--- config.mk ---
export PLATFORM = ihp-sg13g2
export DESIGN_NAME = div_unit
export DESIGN_NICKNAME = d
export VERILOG_FILES = /design/src/rtl/div_unit.sv
export SDC_FILE = /design/constraint.sdc
export NUM_CORES = 1
export LEC_CHECK = 0
export BUFFER_PORTS_ARGS = -buffer_cell sg13g2_buf_4
export CORE_UTILIZATION = 25
export CTS_BUF_LIST = sg13g2_buf_16
export DETAILED_ROUTE_END_ITERATION = 16
export PLACE_DENSITY_LB_ADDON = 0.25
export SYNTH_ARGS = -nofsm -noshare
export SYNTH_HDL_FRONTEND = slang
export SYNTH_SLANG_ARGS = --single-unit
--- constraint.sdc ---
create_clock -name clk -period 2.7 [get_ports clk]
set_clock_uncertainty 0.05 [all_clocks]
set_input_delay 0.135 -clock clk [delete_from_list [all_inputs] [get_ports clk]]
set_output_delay 0.135 -clock clk [all_outputs]
set_load 0.01 [all_outputs]
--- src/rtl/div_unit.sv ---
// Multi-cycle signed 32-bit divider with MIPS DIV semantics.
// Restoring shift-subtract on operand magnitudes, one quotient bit per cycle, then sign fix-up.
module div_unit (
  input  logic        clk,
  input  logic        reset,
  input  logic        DivCtrl,
  input  logic [31:0] A,
  input  logic [31:0] B,
  output logic [31:0] Hi,
  output logic [31:0] Lo,
  output logic        DivZero,
  output logic        busy,
  output logic        done
);

  typedef enum logic [1:0] {
    IDLE = 2'd0,
    RUN  = 2'd1,
    FIX  = 2'd2,
    DONE = 2'd3
  } state_t;

  state_t      state;
  logic [31:0] quo;
  logic [31:0] dvsr;
  logic [32:0] rem;
  logic [5:0]  cnt;
  logic        sign_a;
  logic        sign_q;

  logic [33:0] shifted;
  logic [33:0] diff;
  logic [32:0] rem_next;
  logic [31:0] quo_next;

  // 0x80000000 maps to the unsigned magnitude 2^31, which fits in 32 bits
  function automatic logic [31:0] mag(input logic [31:0] v);
    return v[31] ? (32'd0 - v) : v;
  endfunction

  function automatic logic [31:0] neg_if(input logic s, input logic [31:0] v);
    return s ? (32'd0 - v) : v;
  endfunction

  // One restoring step: shift in the next dividend bit and subtract if it fits
  always_comb begin
    shifted = {rem, quo[31]};
    diff    = shifted - {2'b00, dvsr};
    if (diff[33]) begin
      rem_next = shifted[32:0];
      quo_next = {quo[30:0], 1'b0};
    end else begin
      rem_next = diff[32:0];
      quo_next = {quo[30:0], 1'b1};
    end
  end

  // Control FSM with registered outputs and datapath registers
  always_ff @(posedge clk or negedge reset) begin
    if (!reset) begin
      state   <= IDLE;
      quo     <= 32'd0;
      dvsr    <= 32'd0;
      rem     <= 33'd0;
      cnt     <= 6'd0;
      sign_a  <= 1'b0;
      sign_q  <= 1'b0;
      Hi      <= 32'd0;
      Lo      <= 32'd0;
      DivZero <= 1'b0;
      busy    <= 1'b0;
      done    <= 1'b0;
    end else begin
      case (state)
        IDLE: begin
          done    <= 1'b0;
          DivZero <= 1'b0;
          if (DivCtrl) begin
            if (B == 32'd0) begin
              DivZero <= 1'b1;
            end else begin
              quo    <= mag(A);
              dvsr   <= mag(B);
              rem    <= 33'd0;
              sign_a <= A[31];
              sign_q <= A[31] ^ B[31];
              cnt    <= 6'd0;
              busy   <= 1'b1;
              state  <= RUN;
            end
          end
        end
        RUN: begin
          rem <= rem_next;
          quo <= quo_next;
          cnt <= cnt + 6'd1;
          if (cnt == 6'd31) begin
            state <= FIX;
          end
        end
        FIX: begin
          Lo    <= neg_if(sign_q, quo);
          Hi    <= neg_if(sign_a, rem[31:0]);
          busy  <= 1'b0;
          done  <= 1'b1;
          state <= DONE;
        end
        DONE: begin
          done  <= 1'b0;
          state <= IDLE;
        end
        default: begin
          busy    <= 1'b0;
          done    <= 1'b0;
          DivZero <= 1'b0;
          state   <= IDLE;
        end
      endcase
    end
  end

endmodule

Word-level counts from Yosys, hierarchy flattened --
Cells that the tools add are included.
Word-level totals: memories 0, input bits 67, output and inout port bits 67, register bits 174, bits in latches 0, bits in read-only memories 0, word-level logic and storage cells 62, RAM bits 0
Cells by class: add/sub/neg operators 6, multipliers 0, reductions and logical operators 10, muxes and demuxes 25, div/mod/pow operators 0, $lt $le $gt $ge 0, bitwise logic cells 2, equal/unequal tests 7, shift-type cells 0
Operators with widths (number):
- $mux W32 | 6
- $sub A1 B32 Y32 const A | 4
- $mux W33 | 3
- $pmux W33 S2 | 1
- $pmux W32 S2 | 1
- $sub A34 B32 Y34 | 1
- $logic_not A32 Y1 | 1
- $mux W6 | 2
- $pmux W6 S2 | 1
- $reduce_and A3 Y1 | 4
- $pmux W2 S4 | 1
- $add A6 B1 Y6 const B | 1
- $eq A6 B5 Y1 const B | 1
- $mux W2 | 3
- $ne A2 B2 Y1 const B | 3
- $reduce_bool A2 Y1 | 3
- $mux W1 | 5
- $eq A2 B2 Y1 const B | 2
- $pmux W1 S2 | 2
- $eq A2 B1 Y1 const B | 1
- $logic_not A2 Y1 | 1
- $reduce_or A2 Y1 | 1
- $not A1 Y1 | 1
- $xor A1 B1 Y1 | 1

Depth between registers and ports, before layout --
Gate-level depths: netlist (run 1).
depth after elaboration 5, gate-level depth with buffers 15, gate-level depth less buffers 11

Worst setup path after synthesis (run 1) --
Ideal clock, no wire load.
path kind reg2reg, start point reg rem[2], end point reg Hi[31], setup slack 0.523 ns, cell stages (with the launch flop) 14, clock period less this slack 2.177 ns, required time 2.528 ns, data arrival time 2.005 ns, path buffers 2, setup time 0.122 ns, cell sequence dfrbpq_1 buf_16 or3_2 or4_2 nor4_2 nand4_1 nand3b_1 buf_4 or3_2 nand2b_2 or4_1 o21ai_1 xnor2_1 o21ai_1
On the way: word-level cells in the longest chain between the ends 2
RTL lines:
- from (decl) | RTL line 26 | logic [32:0] rem;
- from (signal assigned) | RTL line 94 | rem <= rem_next;
- $sub A1 B32 Y32 | RTL line 42 | return s ? (32'd0 - v) : v;
- $mux W32 | RTL line 42
- to (signal assigned) | RTL line 103 | Hi <= neg_if(sign_a, rem[31:0]);
- to (decl) | RTL line 9 | output logic [31:0] Hi,
No other way between the ends. A chain may end at the register's enable or synchronous reset.

Worst setup path in the final report (run 1) --
start point reg rem[14], end point reg rem[17]
On the way: word-level cells in the longest chain between the ends 3
RTL lines:
- $sub A34 B32 Y34 | RTL line 48 | diff = shifted - {2'b00, dvsr};
- $mux W33 | RTL line 49 | if (diff[33]) begin
- $pmux W33 S2 | RTL line 74 | case (state)
No other way between the ends.

==> results.md, run 1 <==
- Pre-antenna DRT Iters: 5
- Count leader, synth: o21ai_1
- Slew margin rel.: 85.1%
- CP Max Fanout: 8
- Synth cell count leaders: o21ai_1, nand2_1, dfrbpq_1
- Max IR drop VDD: 9310 uV
- Status: finished, violations left
- Netlist cell types: 38
- Rows: 76
- PortBufs: 133
- Skew-Pair Late Insertion Delay: 300 ps
- H-tree levels: 5
- Required time of the critical path: 2830 ps
- Initial antenna violation count: 0
- Register area share after synthesis: 39.9%
- Die X: 327 um
- Post-DP HPWL: 39000 um
- Die height: 327 um
- Area Overhead vs Synth: 20.6%
- Hold WC Path Type: primary input to register
- DR vias/cell: 6.02
- Final setup viols: 0
- Gr ovfl total: 0
- Nets@finish: 1789
- Core ar.: 83800 sq um
- Total die area: 107000 sq um
- CTS tree: built
- Clock transition at path regs: 20 ps
- Tcrit/Tclk final: 90.4%
- Diodes inserted: 0
- Synthesis Warnings: 1
- Inst Count DP: 1653
- MaxCap Viol Count: 0
- Non-Filler Instances: 1734
- Post-Syn Area: 21300 sq um
- Ratio of cells with drive above 1 in the final layout: 12.6%
- Top cell type's share of synthesized area: 39.9%
- Clock Tree Root: buf_16
- Top cells by area, synth: dfrbpq_1, o21ai_1, nand2_1
- TritonCTS Sinks: 174
- Total negative slack: 0 ps
- DRC viols: 0
- Period minus WS final: 2440 ps
- CP arrival: 2570 ps
- # hold bufs at CTS: 18
- Initial Utilization: 25.5%
- GPL Wtd Cong: 0.506
- Vias in the first global route: 11.0k
- Wire per inst: 28.0 um
- RSZ-0062 raised after global routing: no
- Post_cts resized: 0
- Total GRT Usage: 5.98%
- Slew @ Worst Pin: 374 ps
- Leading area contributor after synthesis: dfrbpq_1
- Vias post-DR: 10.4k
- Max-fanout violation count: 1
- Post-CTS Setup Repair Bufs: 0
- Deepest clock path buffer count: 3
- Element type at the critical path start: register
- Flops & latches, synth: 174
- Hold Vio Cnt, Final: 0
- Largest net degree at the start of global routing: 17
- Leakage: 3790 nW
- Critical path class: register to register
- Antenna Violating Nets Remaining: 0
- Post-Synthesis Cells: 1468
- Max-slew violations: 0
- First DRT Iteration DRCs: 487
- Num CTS Buffers: 49
- Global-route wire length before repair: 75100 um
- Failing checks: max-fanout violations
- Post-synth top flop: dfrbpq_1
- Syn_nets: 1535
- Worst Setup End Kind: register
- Avg Inst Size Synth: 14.5 sq um
- FMAX: 410 MHz
- Tap cells: 0
- Routed WL: 48500 um
- IO Pins: 134
- PwrDens: 428 nW/um^2
-- metrics by stage --
| step | power, W | hold WS [ps] | worst slack [ps] | utilization (%) | area [sq um] |
|---|---|---|---|---|---|
| after detailed placement | 0.00731 | 229 | 173 | 27.6 | 23200 |
| final | 0.0110 | 17.4 | 260 | 30.7 | 25700 |
| after CTS | 0.0111 | 0.345 | 278 | 30.7 | 25700 |
| after global placement | 0.00727 | 227 | 232 | 27.6 | 23100 |
| after floorplan | 0.00685 | 181 | 523 | - | 21300 |
| after global routing | 0.0116 | 7.23 | 60.5 | 30.7 | 25700 |
-- final cells by class --
cell class / instances / area (sq um)
repair buffers: 321 / 3530
flip-flops and latches: 174 / 8520
fillers: 5631 / 58100
multi-input cells: 1124 / 11100
clock buffers: 49 / 2220
clock inverters: 14 / 76.2
inverters: 52 / 288
-- where the power goes --
group / total, W / internal, W / switching [W]
registers: 0.00460 / 0.00417 / 0.000421
clock network: 0.00372 / 0.00264 / 0.00107
logic: 0.00271 / 0.00121 / 0.00150
total: 0.0110 / 0.00803 / 0.00299
-- state kept, by name, summed over array words and instances (netlist names) --
register  count
rem          33
Hi           32
Lo           32
dvsr         32
quo          32
cnt           6
state         2
DivZero       1
busy          1
done          1
sign_a        1
sign_q        1
-- path summary, 6_finish.rpt --
| path | from | end | slack (ps) | cells after the start |
|---|---|---|---|---|
| worst max register to register | rem[14] | rem[17] | 260 | 15 |
| worst min-delay path | B[0] | dvsr[0] | 20 | 3 |
| worst max-delay path | rem[14] | rem[17] | 260 | 15 |
| min in group asynchronous | reset | quo[1] | 50 | 1 |
| max in group asynchronous | reset | Hi[12] | 1750 | 4 |
| worst min register to register | Lo[27] | Lo[27] | 230 | 2 |
-- logic make-up after synthesis --
| group | share of synthesized area (%) |
|---|---|
| buffers and inverters | 8.06 |
| XOR/XNOR | 11.0 |
| AND/OR/NAND/NOR | 25.5 |
| multiplexers | 0.425 |
| AO/OA/AOI/OAI | 15.0 |
| flip-flops | 39.9 |
-- metal layers --
| layer | track usage, % | vias up | wire, um | part of all wire [%] |
|---|---|---|---|---|
| Metal2 | 13.2 | 4707 | 23900 | 49 |
| Metal1 | - | 5605 | - | - |
| Metal3 | 10.8 | 115 | 24100 | 50 |
| Metal5 | 0 | - | 33 | 0.068 |
| Metal4 | 0 | 4 | 443 | 0.91 |
-- layout by cell type (no fill, tap or decap), types with 10 or more instances in the layout --
master,n
a21oi_1,58
a221oi_1,12
a22oi_1,15
and2_1,24
buf_1,156
buf_16,49
buf_2,10
buf_4,134
dfrbpq_1,174
dlygate4sd3_1,18
inv_1,63
nand2_1,245
nand2b_1,34
nand3_1,50
nand4_1,10
nor2_1,88
nor2b_1,38
nor3_1,17
nor4_1,14
o21ai_1,247
or2_1,20
or3_1,16
or4_1,34
xnor2_1,62
xor2_1,100
-- critical path, stage by stage, from the launching register on --
cell and delay (ps):
dfrbpq_1 240, nor2b_1 220, a21oi_1 100, a22oi_1 230, a21o_1 220, nand3_1 90
nand2_1 140, nor4_1 90, nor4_2 200, xnor2_1 140, buf_4 160, buf_8 80
buf_1 150, buf_1 110, a22oi_1 60, nand3b_1 50
(Power assumes the default switching activity.)
==> run 2, diff against run 1 <==
CORE_UTILIZATION = 50   (was 25)
==> run 2 against run 1 <==
The run still ends with max-fanout violations unresolved. Largest cell class unchanged. Die area fell by 45%. Highest routed layer unchanged. Sequential cell count unchanged. Clock power decreased by 2%. Cell area shrank 1.6%. Sequential share of layout area is 0.52 points higher. Critical path type unchanged. Combinational power shrank 4%.
==> results.md, run 2 (synthesis results as in run 1) <==
- CP arrival: 2560 ps
- MaxCap Viol Count: 0
- Status: finished, violations left
- Commonest non-fill, non-tap cell in the layout: o21ai_1
- CP peak stage delay: 230 ps
- Failing checks: max-fanout violations
- Vias post-DR: 10.7k
- Required time of the critical path: 2810 ps
- Tcrit/Tclk final: 91.0%
- Most flops, register: rem
- Deepest clock path buffer count: 3
- Wire per inst: 25.7 um
- Max IR drop VDD: 9900 uV
- Critical path class: register to register
- DRC viols: 0
- Ratio of cells with drive above 1 in the final layout: 12.6%
- Skew-Pair Late Insertion Delay: 290 ps
- Power, Total: 0.0109 W
- Largest net degree at the start of global routing: 17
- TritonCTS Sinks: 174
- Max-slew violations: 0
- Slew @ Worst Pin: 337 ps
- Post-CTS Setup Repair Bufs: 0
- Commonest cells after routing, fill and taps aside: o21ai_1, nand2_1, dfrbpq_1
- Hold Vio Cnt, Final: 0
- PortBufs: 133
- DR vias/cell: 6.27
- Max-fanout violation count: 1
- Num CTS Buffers: 49
- Worst Setup End Kind: register
- Area Overhead vs Synth: 18.7%
- Slew margin rel.: 86.5%
- Hold WC Path Type: primary input to register
- Largest register FFs: 33
- Diodes inserted: 0
- Worst hold slack: 30.1 ps
- Rows: 54
- Worst Path Buf+Inv: 3
- Gr ovfl total: 0
- CP max stage cell: dfrbpq_1
- Clock transition at path regs: 20 ps
- IO Pins: 134
- FF-to-FF setup slack: 240 ps
- Total GRT Usage: 9.87%
- GPL Wtd Cong: 0.471
- Most frequent CP cell: buf_1
- Total die area: 58400 sq um
- Vias in the first global route: 10.5k
- Routed WL: 43700 um
- Post-DP HPWL: 34200 um
- Nets@finish: 1758
- RSZ-0062 raised after global routing: no
- PwrDens: 429 nW/um^2
- Antenna Violating Nets Remaining: 0
- CP delay by family, top: simple AND/OR/NAND/NOR gates
- CP cell instances: nor2b_1, nor4_2, nand4_1, buf_1, nor3_1, a22oi_1, a21oi_2, nor4_1, nor4_2, xnor2_1, buf_1, buf_1, or4_1, nand3_1
- CTS tree: built
- Tap cells: 0
- Leakage: 1220 nW
- Pre-antenna DRT Iters: 5
- Die X: 242 um
- FMAX: 407 MHz
- CP Max Fanout: 8
- Fin util: 60.3%
- Final setup viols: 0
- Die height: 242 um
- Initial Utilization: 50.8%
- H-tree levels: 5
- Element type at the critical path start: register
- Global-route wire length before repair: 68800 um
- Clock Tree Root: buf_16
- Core ar.: 42000 sq um
- First DRT Iteration DRCs: 627
- Period minus WS final: 2460 ps
- Initial antenna violation count: 0
[run 2: cell count changes in the layout (fill, tap and decap cells not counted)]
cell and change:
buf_1 -13, buf_4 -1, buf_8 -2, dlygate4sd3_1 -15
[run 2: path summary, 6_finish.rpt]
check,from,end,cells past startpoint
setup / recovery,dvsr[11],rem[21],14
hold / removal,B[20],dvsr[20],3
setup reg to reg,dvsr[11],rem[21],14
hold reg to reg,Lo[10],Lo[10],2
max in group asynchronous,reset,dvsr[25],4
min in group asynchronous,reset,rem[5],2
[run 2: per-stage QoR]
stage / TNS (ps) / instances / instance area [sq um] / setup slack (ps)
after floorplan: 0 / 1468 / 21300 / 523
after global placement: 0 / 1637 / 23000 / 58.5
after detailed placement: -256 / 1637 / 23000 / -42.9
after CTS: 0 / 1703 / 25300 / 261
after global routing: 0 / 1703 / 25300 / 13.8
final: 0 / 1703 / 25300 / 244
[run 2: tightest hold or removal path: cells and delay by family]
family | cells | cell delay [ps]
compound gates | 1 | 60
xor+xnor | 1 | 80
buf+inv | 1 | 60
[run 2: where the power goes]
group	total, W	switching, W	internal [W]
clock	0.00366	0.00102	0.00264
combinational	0.00260	0.00147	0.00113
sequential	0.00461	0.000438	0.00418
[run 2: layout make-up]
cell class | instances | area (sq um)
Multi-Input combinational cell | 1124 | 11100
Clock inverter | 14 | 76.2
Clock buffer | 49 | 2220
Inverter | 52 | 288
Sequential cell | 174 | 8520
Fill cell | 2234 | 16700
Timing Repair Buffer | 290 | 3130
[run 2: per-layer routing]
metal   GRT usage [%]  vias to the layer above  wire length, um
Metal2           24.8                     4876            23200
Metal5              0                        -               29
Metal3           15.5                      263            19200
Metal1              -                     5530                -
Metal4          0.172                        2             1290
[run 2: timing repair]
action / 4_1_cts / 5_1_grt
hold buffers: 3 / 0
resized for setup: 0 / 0
hold endpoints to repair: 3 / 0
==> run 3, diff against run 2 <==
==> constraint.sdc (replaced) <==
create_clock -name clk -period 2.7 [get_ports clk]
set_clock_uncertainty 0.05 [all_clocks]
set_input_delay 0.27 -clock clk [delete_from_list [all_inputs] [get_ports clk]]
set_output_delay 0.27 -clock clk [all_outputs]
set_load 0.01 [all_outputs]
==> run 3 against run 2 <==
The run still ends with max-fanout violations unresolved. Critical endpoint is now rem[25]. Register-to-register slack is essentially flat. Setup slack got worse by 15 ps. Critical path type unchanged. Sequential cell count unchanged. Largest cell class unchanged. Routed wire length fell by 0.36%. Largest power group unchanged.
==> results.md, run 3 (synthesis results as in run 1) <==
- Gr ovfl total: 0
- Nets@finish: 1757
- Storage cell area: 8520 sq um
- Max IR drop VDD: 12200 uV
- Element type at the critical path start: register
- Metal3 WL: 19100 um
- RSZ-0062 raised after global routing: no
- PwrDens: 433 nW/um^2
- Wire per inst: 25.6 um
- Max-slew violations: 0
- Hold path depth: 3
- IO Pins: 134
- Failing checks: max-fanout violations
- Tcrit/Tclk final: 91.5%
- R2R Path Start: dvsr[11]
- Vias in the first global route: 10.6k
- Required time of the critical path: 2800 ps
- Leakage: 1210 nW
- PortBufs: 133
- Vias post-DR: 10.6k
- Largest register FFs: 33
- CP max stage cell: nand4_1
- Diodes inserted: 0
- Die X: 242 um
- Die height: 242 um
- Period minus WS final: 2470 ps
- Core ar.: 42000 sq um
- Most flops, register: rem
- Slew margin rel.: 87.2%
- Worst Setup End Kind: register
- Commonest non-fill, non-tap cell in the layout: o21ai_1
- Antenna Violating Nets Remaining: 0
- Skew-Pair Late Insertion Delay: 290 ps
- Worst Path Buf+Inv: 3
- Clock transition at path regs: 20 ps
- CP Depth: 14
- H-tree levels: 5
- Hold_sp: B[0]
- Reg2Reg Depth: 14
- Initial antenna violation count: 0
- Post-DP HPWL: 34100 um
- Status: finished, violations left
- Total die area: 58400 sq um
- FMAX: 405 MHz
- Worst hold slack: 123 ps
- Critical path class: register to register
- CP cell instances: nor2b_1, nor4_2, nand4_1, nor2_1, nand4_1, buf_1, a21oi_2, nor4_1, nor4_2, xnor2_1, buf_8, buf_1, or4_1, nand3_1
- Multi-input gate area: 11100 sq um
- Num CTS Buffers: 49
- FF-to-FF setup slack: 230 ps
- Post-CTS Setup Repair Bufs: 0
- Global-route wire length before repair: 69300 um
- Slew @ Worst Pin: 320 ps
- GPL Wtd Cong: 0.471
- Area Overhead vs Synth: 19.4%
- Commonest cells after routing, fill and taps aside: o21ai_1, nand2_1, dfrbpq_1
- Final setup viols: 0
- TritonCTS Sinks: 174
- Wire length on Metal4: 1330 um
- CP Max Fanout: 8
- Wl on Metal2: 23200 um
- Largest net degree at the start of global routing: 17
- Filler instances: 2254
- Ratio of cells with drive above 1 in the final layout: 13.1%
- CP delay by family, top: simple AND/OR/NAND/NOR gates
- Post_cts resized: 0
- MaxCap Viol Count: 0
- Pre-antenna DRT Iters: 4
- Inst Count DP: 1639
- # hold bufs at CTS: 0
- CP arrival: 2580 ps
- Hold WC Path Type: primary input to register
- Clock Tree Root: buf_16
- Routed WL: 43600 um
- First DRT Iteration DRCs: 574
- Non-Filler Instances: 1702
- Fin util: 60.6%
- Tap cells: 0
- Rows: 54
- DR vias/cell: 6.25
- Initial Utilization: 50.8%
- DRC viols: 0
- Reg2reg end: rem[25]
- CTS tree: built
- Deepest clock path buffer count: 3
- Max-fanout violation count: 1
- CP peak stage delay: 260 ps
- Total negative slack: 0 ps
- Hold Crit Endpoint: dvsr[0]
- Hold Vio Cnt, Final: 0
- Total GRT Usage: 9.94%
==> run 3: changes by cell type in the layout (fill, tap and decap cells not counted), sizes merged <==
cell,before,now
buf,336,338
dlygate4sd3,3,0
==> run 3: how the worst max path moves through the flow <==
stage               startpoint      end  slack [ps]
floorplan               rem[2]   Hi[31]         520
global route           rem[24]  rem[17]          50
global placement          B[0]   rem[9]         210
finish                dvsr[11]  rem[25]         230
detailed placement        B[0]  rem[10]          20
CTS                   dvsr[11]  rem[10]         250
==> run 3: power by group <==
part / switching (W) / internal, W
Clock: 0.00103 / 0.00264
Sequential: 0.000437 / 0.00418
Combinational: 0.00146 / 0.00127
Total: 0.00293 / 0.00809
==> run 3: cell type report <==
class | instances | area share, %
clock inverter | 14 | 0.299
inverter | 52 | 1.13
multi-input combinational | 1124 | 43.6
timing repair buffer | 289 | 12.8
clock buffer | 49 | 8.72
sequential | 174 | 33.4
==> run 3: worst reg2reg max path: cells and delay by family, from the launching register on <==
kind / cells / stage delay (ps)
flops: 1 / 230
compound gates: 1 / 100
xor+xnor: 1 / 190
buf+inv: 3 / 450
simple gates: 9 / 1300
==> run 3: routing by layer <==
| layer | up-vias | share of wire, % | global-route usage (%) |
|---|---|---|---|
| Metal5 | - | 0 | 0 |
| Metal4 | 0 | 3.1 | 0.00749 |
| Metal3 | 226 | 44 | 15.5 |
| Metal2 | 4880 | 53 | 25.2 |
| Metal1 | 5531 | - | - |
==> run 3: per-stage QoR <==
step,setup WS [ps],total power [W],instance area [sq um]
floorplan,523,0.00685,21300
global placement,212,0.00725,23200
detailed placement,17.3,0.00732,23200
CTS,255,0.0110,25500
global route,50.3,0.0115,25500
finish,229,0.0110,25500
